### src/rtl/mbox_pkg.sv
// Shared types and constants for the COSMAC mailbox SPI master.
package mbox_pkg;

    localparam int          MBOX_IDX_W       = 3;
    localparam int          MBOX_BYTES       = 8;
    localparam logic [15:0] MBOX_BASE_ADDR   = 16'hF000;
    localparam logic [15:0] MBOX_STATUS_ADDR = 16'hF008;

    typedef enum logic [2:0] {
        IDLE,
        WAIT_RDY,
        SETUP,
        SHIFT,
        HOLD,
        DONE
    } mbox_state_e;

endpackage

### src/rtl/mbox_sync2.sv
// Two-flop synchroniser for a single asynchronous level input.
module mbox_sync2 (
    input  logic clk,
    input  logic resetn,
    input  logic d_i,
    output logic q_o
);

    logic [1:0] sync_q;

    always_ff @(posedge clk) begin
        if (!resetn) begin
            sync_q <= 2'b00;
        end else begin
            sync_q <= {sync_q[0], d_i};
        end
    end

    assign q_o = sync_q[1];

endmodule

### src/rtl/mbox_spi_master.sv
// Mailbox-fed 64-bit full-duplex SPI mode-0 master.
// Define MBOX_LOOPBACK_EN to loop mosi back to the receiver and ignore ready.
module mbox_spi_master
    import mbox_pkg::*;
#(
    parameter int SCLK_DIV = 4,
    parameter int NBYTES   = MBOX_BYTES
) (
    input  logic                  clk,
    input  logic                  resetn,
    output logic                  sclk,
    output logic                  mosi,
    input  logic                  miso,
    input  logic                  ready,
    output logic                  cs,
    input  logic [MBOX_IDX_W-1:0] rindex,
    input  logic [MBOX_IDX_W-1:0] windex,
    output logic [7:0]            rdata,
    input  logic [7:0]            wdata,
    input  logic                  wstrb,
    output logic                  valid,
    output logic                  busy
);

    localparam int                NBITS    = NBYTES * 8;
    localparam int                HC_W     = $clog2(SCLK_DIV);
    localparam logic [HC_W-1:0]   HC_LAST  = HC_W'(SCLK_DIV - 1);
    localparam logic [6:0]        BIT_LAST = 7'(NBITS - 1);
    localparam logic [MBOX_IDX_W-1:0] LAST_IDX = MBOX_IDX_W'(NBYTES - 1);

    mbox_state_e      state_q, state_d;
    logic [7:0]       tx_buf_q [NBYTES];
    logic [7:0]       rx_buf_q [NBYTES];
    logic [NBITS-1:0] tx_frame;
    logic [NBITS-1:0] tx_sh_q, tx_sh_d;
    logic [NBITS-1:0] rx_sh_q, rx_sh_d;
    logic [HC_W-1:0]  hcnt_q, hcnt_d;
    logic [6:0]       bit_cnt_q, bit_cnt_d;
    logic             sclk_q, sclk_d;
    logic             pending_q, pending_d;
    logic             valid_q, valid_d;
    logic             rx_load;
    logic             wr_ok;
    logic             ready_s;
    logic             miso_src;

`ifdef MBOX_LOOPBACK_EN
    assign ready_s  = 1'b1;
    assign miso_src = tx_sh_q[NBITS-1];
`else
    mbox_sync2 u_ready_sync (
        .clk    (clk),
        .resetn (resetn),
        .d_i    (ready),
        .q_o    (ready_s)
    );
    assign miso_src = miso;
`endif

    assign wr_ok = wstrb && !pending_q;

    always_comb begin
        for (int i = 0; i < NBYTES; i++) begin
            tx_frame[NBITS-1-8*i -: 8] = tx_buf_q[i];
        end
    end

    always_comb begin
        // NOTE: every signal driven here gets a default first, so no path can infer a latch.
        state_d   = state_q;
        hcnt_d    = hcnt_q;
        bit_cnt_d = bit_cnt_q;
        sclk_d    = sclk_q;
        tx_sh_d   = tx_sh_q;
        rx_sh_d   = rx_sh_q;
        pending_d = pending_q;
        valid_d   = valid_q;
        rx_load   = 1'b0;
        cs        = 1'b1;

        if (wr_ok && windex == LAST_IDX) begin
            pending_d = 1'b1;
            valid_d   = 1'b0;
        end

        case (state_q)
            IDLE: begin
                if (pending_q) state_d = WAIT_RDY;
            end
            WAIT_RDY: begin
                if (ready_s) begin
                    state_d   = SETUP;
                    hcnt_d    = '0;
                    bit_cnt_d = '0;
                    sclk_d    = 1'b0;
                    tx_sh_d   = tx_frame;
                end
            end
            SETUP: begin
                cs     = 1'b0;
                hcnt_d = hcnt_q + 1'b1;
                if (hcnt_q == HC_LAST) begin
                    hcnt_d  = '0;
                    state_d = SHIFT;
                end
            end
            SHIFT: begin
                cs     = 1'b0;
                hcnt_d = hcnt_q + 1'b1;
                if (hcnt_q == HC_LAST) begin
                    hcnt_d = '0;
                    sclk_d = !sclk_q;
                    if (!sclk_q) begin
                        rx_sh_d = {rx_sh_q[NBITS-2:0], miso_src};
                    end else begin
                        // Falling edge: present the next bit; the counter parks at 64.
                        tx_sh_d   = {tx_sh_q[NBITS-2:0], 1'b0};
                        bit_cnt_d = bit_cnt_q + 1'b1;
                        if (bit_cnt_q == BIT_LAST) state_d = HOLD;
                    end
                end
            end
            HOLD: begin
                cs     = 1'b0;
                hcnt_d = hcnt_q + 1'b1;
                if (hcnt_q == HC_LAST) begin
                    hcnt_d  = '0;
                    state_d = DONE;
                end
            end
            DONE: begin
                rx_load   = 1'b1;
                pending_d = 1'b0;
                valid_d   = 1'b1;
                state_d   = IDLE;
            end
            default: state_d = IDLE;
        endcase
    end

    always_ff @(posedge clk) begin
        // NOTE: sequential state uses non-blocking assignments only, so every flop samples pre-edge values.
        if (!resetn) begin
            state_q   <= IDLE;
            hcnt_q    <= '0;
            bit_cnt_q <= '0;
            sclk_q    <= 1'b0;
            tx_sh_q   <= '0;
            rx_sh_q   <= '0;
            pending_q <= 1'b0;
            valid_q   <= 1'b0;
        end else begin
            state_q   <= state_d;
            hcnt_q    <= hcnt_d;
            bit_cnt_q <= bit_cnt_d;
            sclk_q    <= sclk_d;
            tx_sh_q   <= tx_sh_d;
            rx_sh_q   <= rx_sh_d;
            pending_q <= pending_d;
            valid_q   <= valid_d;
        end
    end

    // NOTE: both buffers are small register files and are cleared on reset so rdata is never X.
    always_ff @(posedge clk) begin
        if (!resetn) begin
            for (int i = 0; i < NBYTES; i++) tx_buf_q[i] <= 8'h00;
        end else if (wr_ok) begin
            tx_buf_q[windex] <= wdata;
        end
    end

    always_ff @(posedge clk) begin
        if (!resetn) begin
            for (int i = 0; i < NBYTES; i++) rx_buf_q[i] <= 8'h00;
        end else if (rx_load) begin
            for (int i = 0; i < NBYTES; i++) rx_buf_q[i] <= rx_sh_q[NBITS-1-8*i -: 8];
        end
    end

    assign sclk  = sclk_q;
    assign mosi  = tx_sh_q[NBITS-1];
    assign rdata = rx_buf_q[rindex];
    assign valid = valid_q;
    assign busy  = pending_q;

endmodule

### config.mk
export PLATFORM = ihp-sg13g2
export DESIGN_NAME = mbox_spi_master
export DESIGN_NICKNAME = d
export VERILOG_FILES = /design/src/rtl/mbox_pkg.sv /design/src/rtl/mbox_sync2.sv /design/src/rtl/mbox_spi_master.sv
export SDC_FILE = /design/constraint.sdc
export NUM_CORES = 1
export LEC_CHECK = 0
export BUFFER_PORTS_ARGS = -buffer_cell sg13g2_buf_2
export CAP_MARGIN = 40
export CORE_UTILIZATION = 61
export CTS_CLUSTER_SIZE = 7
export DETAILED_ROUTE_END_ITERATION = 8
export PLACE_DENSITY = 0.89
export SETUP_SLACK_MARGIN = 0.5
export SLEW_MARGIN = 15
export SYNTH_ARGS = -nofsm -noshare
export SYNTH_HDL_FRONTEND = slang
export SYNTH_SLANG_ARGS = --single-unit
### constraint.sdc
create_clock -name clk -period 1.79 [get_ports clk]
set_input_delay 0.358 -clock clk [delete_from_list [all_inputs] [get_ports clk]]
set_output_delay 0.358 -clock clk [all_outputs]
set_load 0.03 [all_outputs]
==> summary.md, run 1 <==
| Metric | Value |
|---|---|
| Critical Path RT | 1.43 ns |
| Yosys warnings | 1 |
| Clock tree root buffer cell | buf_8 |
| Mapped Cells | 1263 |
| Num rows | 52 |
| # DRC | 0 |
| Final cell count without fillers | 1692 |
| Sw frac | 14.89% |
| HP Start | ready |
| Period minus WS final | 1.419 ns |
| Max-fanout violation count | 0 |
| Crit Reg-Reg Startpoint | state_q[1] |
| Most used DFF post-synth | dfrbpq_1 |
| Slew margin rel. | 87.62% |
| Routing usage on Metal4 | 0.5151% |
| First-pass GRT wire length | 69430 um |
| TritonCTS buffer count | 48 |
| Largest net degree at the start of global routing | 9 |
| Max clock buf depth | 3 |
| Outcome | completed |
| Placed Cells | 1607 |
| Simple-gate share of the synthesized area | 15.64% |
| Die height | 234.4 um |
| Worst-case reg-to-reg path depth | 7 |
| Share of layout cells above drive strength 1 | 19.98% |
| Area of the core | 39060 um^2 |
| Setup TNS | 0 ns |
| Clock power frac | 38.4% |
| TritonCTS clock tree | built |
| Final ANT Viol Nets | 0 |
| RSZ-0062 raised after global routing | yes |
| Routed len/inst | 28.83 um |
| Hold path cells | 2 |
| Nets | 1712 |
| R2R Setup Slk | 0.48 ns |
| Filler cells | 1387 |
| Worst-Margin Slew | 0.3104 ns |
| Complex-gate fraction of the synthesized area | 11.67% |
| Endpoints failing hold | 0 |
| Gate power share | 2.9% |
| Hold Path Class | in2reg |
| Synth Cell Area | 24260 um^2 |
| Layout area overhead | 21.67% |
| Sequential element share of the synthesized area | 55.13% |
| Sequential cell fraction of total power | 58.7% |
| Remaining Overflow, GRT | 0 |
| Synth Register Bits | 273 |
| Startpoint class of the critical path | flop |
| Worst r2r dst | rx_sh_q[54] |
| Mux contribution to synthesized area | 9.925% |
| Htree depth | 3 |
| Grt peak-use layer | Metal2 |
| Netlist cell types | 36 |
| WHS Endpoint | u_ready_sync.sync_q[0] |
| Crit path max fanout | 2 |
| Leakage power | 844.8 nW |
| VDD IR max | 12.92 mV |
| Worst setup EP type | primary output |
| Max Slew Vio Count | 0 |
| # Taps | 0 |
| Period utilization | 79.28% |
| Clock skew | 0.008412 ns |
| Vias/cell | 6.128 |
| Diodes inserted | 0 |
| Max_cap viols | 0 |
| Largest family of logic cells by synthesized area | simple AND/OR/NAND/NOR gates |
| RePlAce Congestion | 0.4874 |
| Switch Pwr | 2.112 mW |
| GRT Total Usage | 10.66% |
| Grt Metal3 use | 14.36% |
| Number of port buffers | 31 |
| Avg Synthesized Cell Area | 19.21 um^2 |
| DRT Pass-1 Iters | 5 |
| XOR/XNOR Fraction of Synth Area | 0.05984% |
| Achievable frequency | 0.7047 GHz |
| Post-detailed-routing wire length | 48780 um |
| Total die area | 54960 um^2 |
| Critical path class | reg2out |
| Final setup fails | 0 |
| Initial Util | 62.11% |
| Worst-path clk slew | 0.02 ns |
| HPWL Detailed | 29980 um |
| DRT iter0 DRCs | 783 |
| Metal2 Use GR | 29.41% |
| Power Density | 480.4 nW/um^2 |
| Internal cell power | 12.07 mW |
| Crit path DAT | 1.06 ns |
| Clk sinks | 273 |
| Vias in the first global route | 9894 |
| Chip Width | 234.4 um |
| IO Pins | 32 |
| Total number of vias | 10.37k |
| Antenna violations before repair | 0 |
| Clock Latency Late Sink | 0.31 ns |
[layout by cell type (no fill, tap or decap), drive strengths merged, types with 3 or more instances in the layout]
| cell | count |
|---|---|
| a21oi | 135 |
| a22oi | 65 |
| or2 | 3 |
| nor2 | 11 |
| nand3b | 3 |
| dfrbpq | 273 |
| o21ai | 47 |
| nand3 | 5 |
| nand2 | 214 |
| nand2b | 138 |
| nor3 | 9 |
| mux4 | 16 |
| buf | 263 |
| tiehi | 273 |
| mux2 | 99 |
| inv | 80 |
| a221oi | 4 |
| and2 | 31 |
| nor4 | 5 |
| a21o | 7 |
| nor2b | 4 |
[synthesized netlist by cell type (all sizes together) (9+ instances only)]
master	count	area share, %
dfrbpq	273	55
nand2	214	7.3
nand2b	138	5.2
a21oi	135	6.4
buf	106	5.8
mux2	99	7.4
inv	80	1.8
a22oi	65	2.9
o21ai	47	1.8
and2	31	1.2
mux4	16	2.5
nor2	11	0.33
nor3	9	0.49
[power by group through the flow]
stage	sequential (mW)	combinational [mW]	clock (mW)
3_3_place_gp	8.39	0.327	0
6_report	8.33	0.408	5.44
4_1_cts	8.33	0.364	5.43
2_1_floorplan	8.39	0.281	0
3_5_place_dp	8.39	0.336	0
5_1_grt	8.33	0.441	5.65
[per-layer routing]
| layer | vias to the layer above | share of wire [%] | routed length [um] |
|---|---|---|---|
| Metal5 | - | 0.16 | 80 |
| Metal4 | 18 | 7.8 | 3827 |
| Metal3 | 505 | 36 | 17710 |
| Metal2 | 4805 | 56 | 27160 |
| Metal1 | 5041 | - | - |
[sequential cells by signal, summed over array words and instances (netlist names)]
name	count
bit_cnt_q	7
busy	1
hcnt_q	2
rx_buf_q	64
rx_sh_q	64
sclk	1
state_q	3
tx_buf_q	64
tx_sh_q	64
u_ready_sync.sync_q	2
valid	1
[how the worst max path moves through the flow]
stage                     slack (ns)           start              to
after global placement          0.10          resetn  rx_buf_q[3][0]
after global routing            0.30  rx_buf_q[4][4]        rdata[4]
after floorplan                 0.51       rindex[2]        rdata[0]
after CTS                       0.44       rindex[2]        rdata[6]
after detailed placement        0.10          resetn  rx_buf_q[3][1]
final                           0.37  rx_buf_q[5][4]        rdata[4]
[cell type report]
cell class / instances / area [um^2] / area share, %
tie: 273 / 1981 / 6.712
timing repair buffer: 214 / 2527 / 8.562
clock buffer: 49 / 2027 / 6.866
inverter: 80 / 437.3 / 1.481
multi-input combinational: 803 / 9123 / 30.91
sequential: 273 / 13420 / 45.47
[worst max-delay path, cell delays in order (launching register included)]
cell and delay [ns]:
dfrbpq_2 0.21, mux4_1 0.28, mux2_2 0.18, buf_8 0.09
[per-stage QoR]
| stage | hold slack, ns | util (%) | setup slack (ns) | instance area, um^2 | power [mW] |
|---|---|---|---|---|---|
| floorplan | 0.2490 | - | 0.5137 | 26320 | 8.668 |
| global placement | 0.2507 | 67.32 | 0.1026 | 26290 | 8.719 |
| detailed placement | 0.2565 | 67.34 | 0.1026 | 26300 | 8.728 |
| CTS | 0.1840 | 74.04 | 0.4364 | 28920 | 14.12 |
| global route | 0.1832 | 75.57 | 0.3028 | 29520 | 14.43 |
| finish | 0.2067 | 75.57 | 0.3710 | 29520 | 14.18 |
[cells by family after synthesis]
family,count (synthesis)
mux,115
compound gates,258
flops,273
xor+xnor,1
simple gates,429
buf+inv,186
other cells,1
[what timing repair did]
| item | in CTS | in global routing |
|---|---|---|
| setup endpoints to repair | 228 | 185 |
| setup buffers | 19 | 17 |
| gates resized for setup | 83 | 98 |
| pin swaps | 5 | 6 |
| hold buffers | 0 | 0 |
Note: power is estimated with default switching activity, not from simulation.
==> inputs of run 2 (changes only) <==
CORE_UTILIZATION = 55   (was 61)
PLACE_DENSITY = 0.85   (was 0.89)
clock period = 1.2 ns   (was 1.79 ns; I/O delays follow)
==> run 2 against run 1 <==
Against the previous run:
- the run now ends with setup timing unresolved
- non-clock buffer count is 104 higher
- via count grew 12%
- critical path depth increased by 6
- register-to-register slack worse by 0.61 ns
- hold slack got worse by 0.11 ns
- die area is 9.2% higher
- setup slack got worse by 0.50 ns
- combinational power is 100% higher
- first-iteration DRC count up 52%
- total power is 53% higher
- clock skew rose by 0.0039 ns
- largest power group unchanged
==> summary.md, run 2 (same netlist as run 1, synthesis figures left out) <==
| Metric | Value |
|---|---|
| Outcome | finished with violations |
| Violated checks | setup timing |
| Vias/cell | 6.462 |
| Clk sinks | 273 |
| Worst-path clk slew | 0.03 ns |
| Leakage power | 988.9 nW |
| Layout area overhead | 42.35% |
| Endpoints failing hold | 0 |
| Critical Path RT | 1.38 ns |
| Die height | 245.0 um |
| Final cell count without fillers | 1804 |
| Achievable frequency | 0.7518 GHz |
| First-pass GRT wire length | 84020 um |
| GRT Total Usage | 11.95% |
| Htree depth | 3 |
| Chip Width | 245.0 um |
| Slowest CP cell | dfrbpq_2 |
| Total number of vias | 11.66k |
| TritonCTS buffer count | 48 |
| Share of layout cells above drive strength 1 | 35.09% |
| Cts hold-fix bufs | 0 |
| Final ANT Viol Nets | 0 |
| Slew margin rel. | 87.57% |
| Crit path DAT | 1.51 ns |
| Remaining Overflow, GRT | 0 |
| Routed len/inst | 34.00 um |
| Period minus WS final | 1.330 ns |
| Final setup margin | -0.1301 ns |
| Routing usage on Metal4 | 1.202% |
| VDD IR max | 13.75 mV |
| Grt Metal3 use | 14.97% |
| Vias in the first global route | 11.13k |
| DRT Pass-1 Iters | 5 |
| CP max stage delay | 0.22 ns |
| Placed Cells | 1625 |
| Number of port buffers | 31 |
| Num rows | 55 |
| Startpoint class of the critical path | flop |
| HPWL Detailed | 30180 um |
| Max-fanout violation count | 0 |
| RSZ-0062 raised after global routing | yes |
| Area of the core | 43610 um^2 |
| Pre-CTS setup slack | -0.1291 ns |
| Max clock buf depth | 3 |
| Power Density | 626.6 nW/um^2 |
| Period utilization | 110.8% |
| Max_cap viols | 0 |
| Clock Latency Late Sink | 0.31 ns |
| WP buf/inv | 5 |
| Post-detailed-routing wire length | 61330 um |
| Final setup fails | 185 |
| Worst-Margin Slew | 0.3116 ns |
| Diodes inserted | 0 |
| Clock skew | 0.01230 ns |
| Critical path class | reg2reg |
| Metal2 Use GR | 33.89% |
| Initial Util | 55.63% |
| CP Cell Sequence | nand3b_1, buf_2, nor3_2, buf_8, buf_2, buf_16, buf_2, nand2b_1, a21oi_2 |
| # DRC | 0 |
| Critical path's top delay family | buffers and inverters |
| RePlAce Congestion | 0.4914 |
| Max Slew Vio Count | 0 |
| Antenna violations before repair | 0 |
| IO Pins | 32 |
| Hold Path Class | in2reg |
| Clock tree root buffer cell | buf_8 |
| Grt peak-use layer | Metal2 |
| Largest net degree at the start of global routing | 9 |
| Most common cell after layout, fill and taps aside | tiehi |
| TritonCTS clock tree | built |
| # Taps | 0 |
| DRT iter0 DRCs | 1190 |
| Cell mode on critical path | buf_2 |
| Worst setup EP type | flop |
| Crit path max fanout | 6 |
| Most frequent cells in the layout | tiehi, dfrbpq_1, nand2_2, nand2b_1, buf_16 |
| Nets | 1816 |
| Total die area | 60040 um^2 |
run 2: cell types whose count changed in the layout (fill, tap and decap cells not counted), moves of 5 or more:
cell,previous run,this run
a21oi_1,71,17
a21oi_2,64,118
buf_1,102,112
buf_16,44,120
buf_4,19,3
buf_8,45,84
dfrbpq_1,246,222
dfrbpq_2,27,51
nand2_1,152,53
nand2_2,62,161
nor2_1,10,5
nor2_2,1,6
run 2: routing by layer:
layer   vias up  wire (um)
Metal5        -        102
Metal4       16       6171
Metal3      755      20980
Metal2     5612      34070
Metal1     5274          -
run 2: where the power goes:
part / internal [mW] / switching, mW
registers: 12.4 / 0.0236
logic: 0.338 / 0.477
clock network: 5.45 / 2.94
total: 18.2 / 3.44
run 2: final timing paths:
path,startpoint,cells after the start,slack (ns),to
setup reg to reg,state_q[1],9,-0.13,rx_sh_q[11]
hold reg to reg,u_ready_sync.sync_q[0],1,0.28,u_ready_sync.sync_q[1]
hold / removal,ready,2,0.1,u_ready_sync.sync_q[0]
setup / recovery,state_q[1],9,-0.13,rx_sh_q[11]
run 2: cell type report:
class                           count  area, um^2
Tie cell                          273        1981
Inverter                           80       439.1
Sequential cell                   273       13470
Timing Repair Buffer              318        6704
Multi-Input combinational cell    803        9858
Fill cell                        1272        9076
Clock buffer                       57        2085
run 2: metrics by stage:
stage	area (um^2)	util [%]	setup TNS, ns	hold slack (ns)	total power, mW
after CTS	33400	76.59	-0.06625	0.07724	21.34
final	34530	79.19	-8.668	0.09965	21.64
after global placement	27250	62.48	0	0.2516	13.06
after global routing	34530	79.19	-22.59	0.06495	22.02
after detailed placement	27270	62.53	-1.768	0.2574	13.07
after floorplan	27020	-	0	0.2489	13.00
run 2: repair_timing:
| action | 4_1_cts | 5_1_grt |
|---|---|---|
| setup endpoints to repair | 284 | 284 |
| setup buffers | 87 | 35 |
| pin swaps | 177 | 83 |
| gates resized for setup | 407 | 123 |
run 2: worst reg2reg max path: cells and delay by family, from the launching register on:
family,cells,stage delay (ns)
flip-flops,1,0.22
AND/OR/NAND/NOR,3,0.38
buffers and inverters,5,0.53
AO/OA/AOI/OAI,1,0.07
==> inputs of run 3 (changes only) <==
CELL_PAD_IN_SITES_DETAIL_PLACEMENT = 0   (was not set)
CELL_PAD_IN_SITES_GLOBAL_PLACEMENT = 1   (was not set)
CORE_UTILIZATION = 46   (was 55)
PLACE_DENSITY = 0.84   (was 0.85)
==> run 3 against run 2 <==
Against the previous run:
- the flow still finishes with violations (setup timing)
- global-route usage is 4.2 points lower
- critical path depth is 2 lower
- clock skew is 0.0052 ns lower
- setup slack better by 0.11 ns
- combinational power is 12% lower
- utilization is 15 points lower
- total power is 1.3% lower
- hold slack worse by 0.0069 ns
- sequential share of layout area is 1.3 points higher
- die area is 17% higher
- final cell count is 2.7% lower
- largest cell class unchanged
==> summary.md, run 3 (same netlist as run 1, synthesis figures left out) <==
| Metric | Value |
|---|---|
| Routed len/inst | 24.87 um |
| Number of port buffers | 31 |
| Layout area overhead | 37.41% |
| Worst setup EP type | flop |
| Worst-Margin Slew | 0.2703 ns |
| Cts hold-fix bufs | 0 |
| Htree depth | 3 |
| Clk sinks | 273 |
| Num rows | 60 |
| Clock tree root buffer cell | buf_8 |
| Critical path class | reg2reg |
| RSZ-0062 raised after global routing | yes |
| Violated checks | setup timing |
| GRT Total Usage | 7.708% |
| Hold path cells | 2 |
| # DRC | 0 |
| Critical Path RT | 1.39 ns |
| VDD IR max | 7.824 mV |
| IO Pins | 32 |
| Initial Util | 46.72% |
| Area of the core | 51930 um^2 |
| Leakage power | 1492 nW |
| Max Slew Vio Count | 0 |
| Placed Cells | 1631 |
| Vias in the first global route | 9775 |
| Critical path depth in cells | 7 |
| Max clock buf depth | 3 |
| Nets | 1768 |
| R2R Setup Slk | -0.02 ns |
| Antenna violations before repair | 0 |
| DRT Pass-1 Iters | 4 |
| Achievable frequency | 0.8217 GHz |
| Hold Path Class | in2reg |
| Largest net degree at the start of global routing | 9 |
| Total number of vias | 9645 |
| Diodes inserted | 0 |
| Power Density | 640.6 nW/um^2 |
| TritonCTS buffer count | 48 |
| Share of layout cells above drive strength 1 | 31.55% |
| Final ANT Viol Nets | 0 |
| Vias/cell | 5.493 |
| RePlAce Congestion | 0.4555 |
| DRT iter0 DRCs | 565 |
| Slowest CP cell | a221oi_1 |
| Final cell count without fillers | 1756 |
| TritonCTS clock tree | built |
| Final setup fails | 3 |
| Endpoints failing hold | 0 |
| Crit path max fanout | 5 |
| Most common cell after layout, fill and taps aside | tiehi |
| Die height | 264.7 um |
| Clock Latency Late Sink | 0.31 ns |
| Period minus WS final | 1.217 ns |
| Startpoint class of the critical path | flop |
| First-pass GRT wire length | 64810 um |
| Slew margin rel. | 89.22% |
| Period utilization | 101.4% |
| Filler cells | 2303 |
| Worst-path clk slew | 0.02 ns |
| Outcome | finished with violations |
| CP max stage delay | 0.22 ns |
| Max-fanout violation count | 0 |
| Most frequent cells in the layout | tiehi, dfrbpq_1, nand2_2, nand2b_1, buf_16 |
| Setup TNS | -0.02133 ns |
| Critical path's top delay family | compound AO/OA/AOI/OAI gates |
| HPWL Detailed | 28990 um |
| Clock skew | 0.007138 ns |
| CP Cell Sequence | buf_8, nor2b_2, a21o_1, buf_1, buf_2, a221oi_1, mux2_1 |
| Max_cap viols | 0 |
| Worst-case reg-to-reg path depth | 7 |
| WP buf/inv | 3 |
| Post-detailed-routing wire length | 43670 um |
| Crit path DAT | 1.40 ns |
| # Taps | 0 |
| Chip Width | 264.7 um |
| Final setup margin | -0.01701 ns |
| Total die area | 70040 um^2 |
| Remaining Overflow, GRT | 0 |
run 3: cell count changes in the layout (fill, tap and decap cells not counted), moves of 7 or more:
| cell | change |
|---|---|
| nand2_2 | -11 |
| a21oi_2 | -21 |
| buf_2 | -13 |
| buf_1 | -21 |
| dfrbpq_2 | -11 |
| buf_16 | -15 |
| nand2_1 | +11 |
| buf_4 | +7 |
| a21oi_1 | +21 |
| dfrbpq_1 | +11 |
run 3: what timing repair did:
item / 4_1_cts / 5_1_grt
endpoints found under the setup margin: 286 / 286
pin swaps: 54 / 90
gates cloned: 0 / 0
setup buffers: 31 / 37
resized for setup: 159 / 251
run 3: path summary, 6_finish.rpt:
| check | from | endpoint |
|---|---|---|
| worst max-delay path | state_q[1] | state_q[0] |
| worst min-delay path | ready | u_ready_sync.sync_q[0] |
| worst max register to register | state_q[1] | state_q[0] |
| worst min register to register | u_ready_sync.sync_q[0] | u_ready_sync.sync_q[1] |
run 3: per-stage QoR:
step	util, %	worst slack (ns)	power (mW)	instance area [um^2]	hold WS, ns
2_1_floorplan	-	0.04476	13.00	27020	0.2489
3_3_place_gp	52.52	-0.02571	13.07	27270	0.2500
6_report	64.20	-0.01701	21.36	33340	0.09278
5_1_grt	64.20	-0.08038	21.83	33340	0.05575
3_5_place_dp	52.52	-0.04808	13.08	27270	0.2514
4_1_cts	59.32	-0.01962	21.35	30800	0.06084
run 3: final cells by class:
type                            instances  area [um^2]  share of cell area (%)
Inverter                               80        437.3                   1.312
Sequential cell                       273        13450                   40.34
Tie cell                              273         1981                   5.943
Clock buffer                           57         2085                   6.254
Multi-Input combinational cell        803         9673                   29.02
Timing Repair Buffer                  270         5714                   17.14
run 3: power by group:
group          switching, mW  internal, mW  total (mW)
logic                  0.398         0.316       0.714
registers             0.0194          12.4        12.4
clock network           2.77          5.45        8.22
total                   3.19          18.2        21.4
run 3: metal layers:
| metal | track usage, % | part of all wire [%] | wire length (um) | vias to the layer above |
|---|---|---|---|---|
| Metal2 | 20.11 | 59 | 25730 | 4326 |
| Metal3 | 11.56 | 39 | 17040 | 131 |
| Metal5 | 0 | 0 | 0 | - |
| Metal4 | 0 | 2.0 | 894 | 0 |
| Metal1 | - | - | - | 5188 |
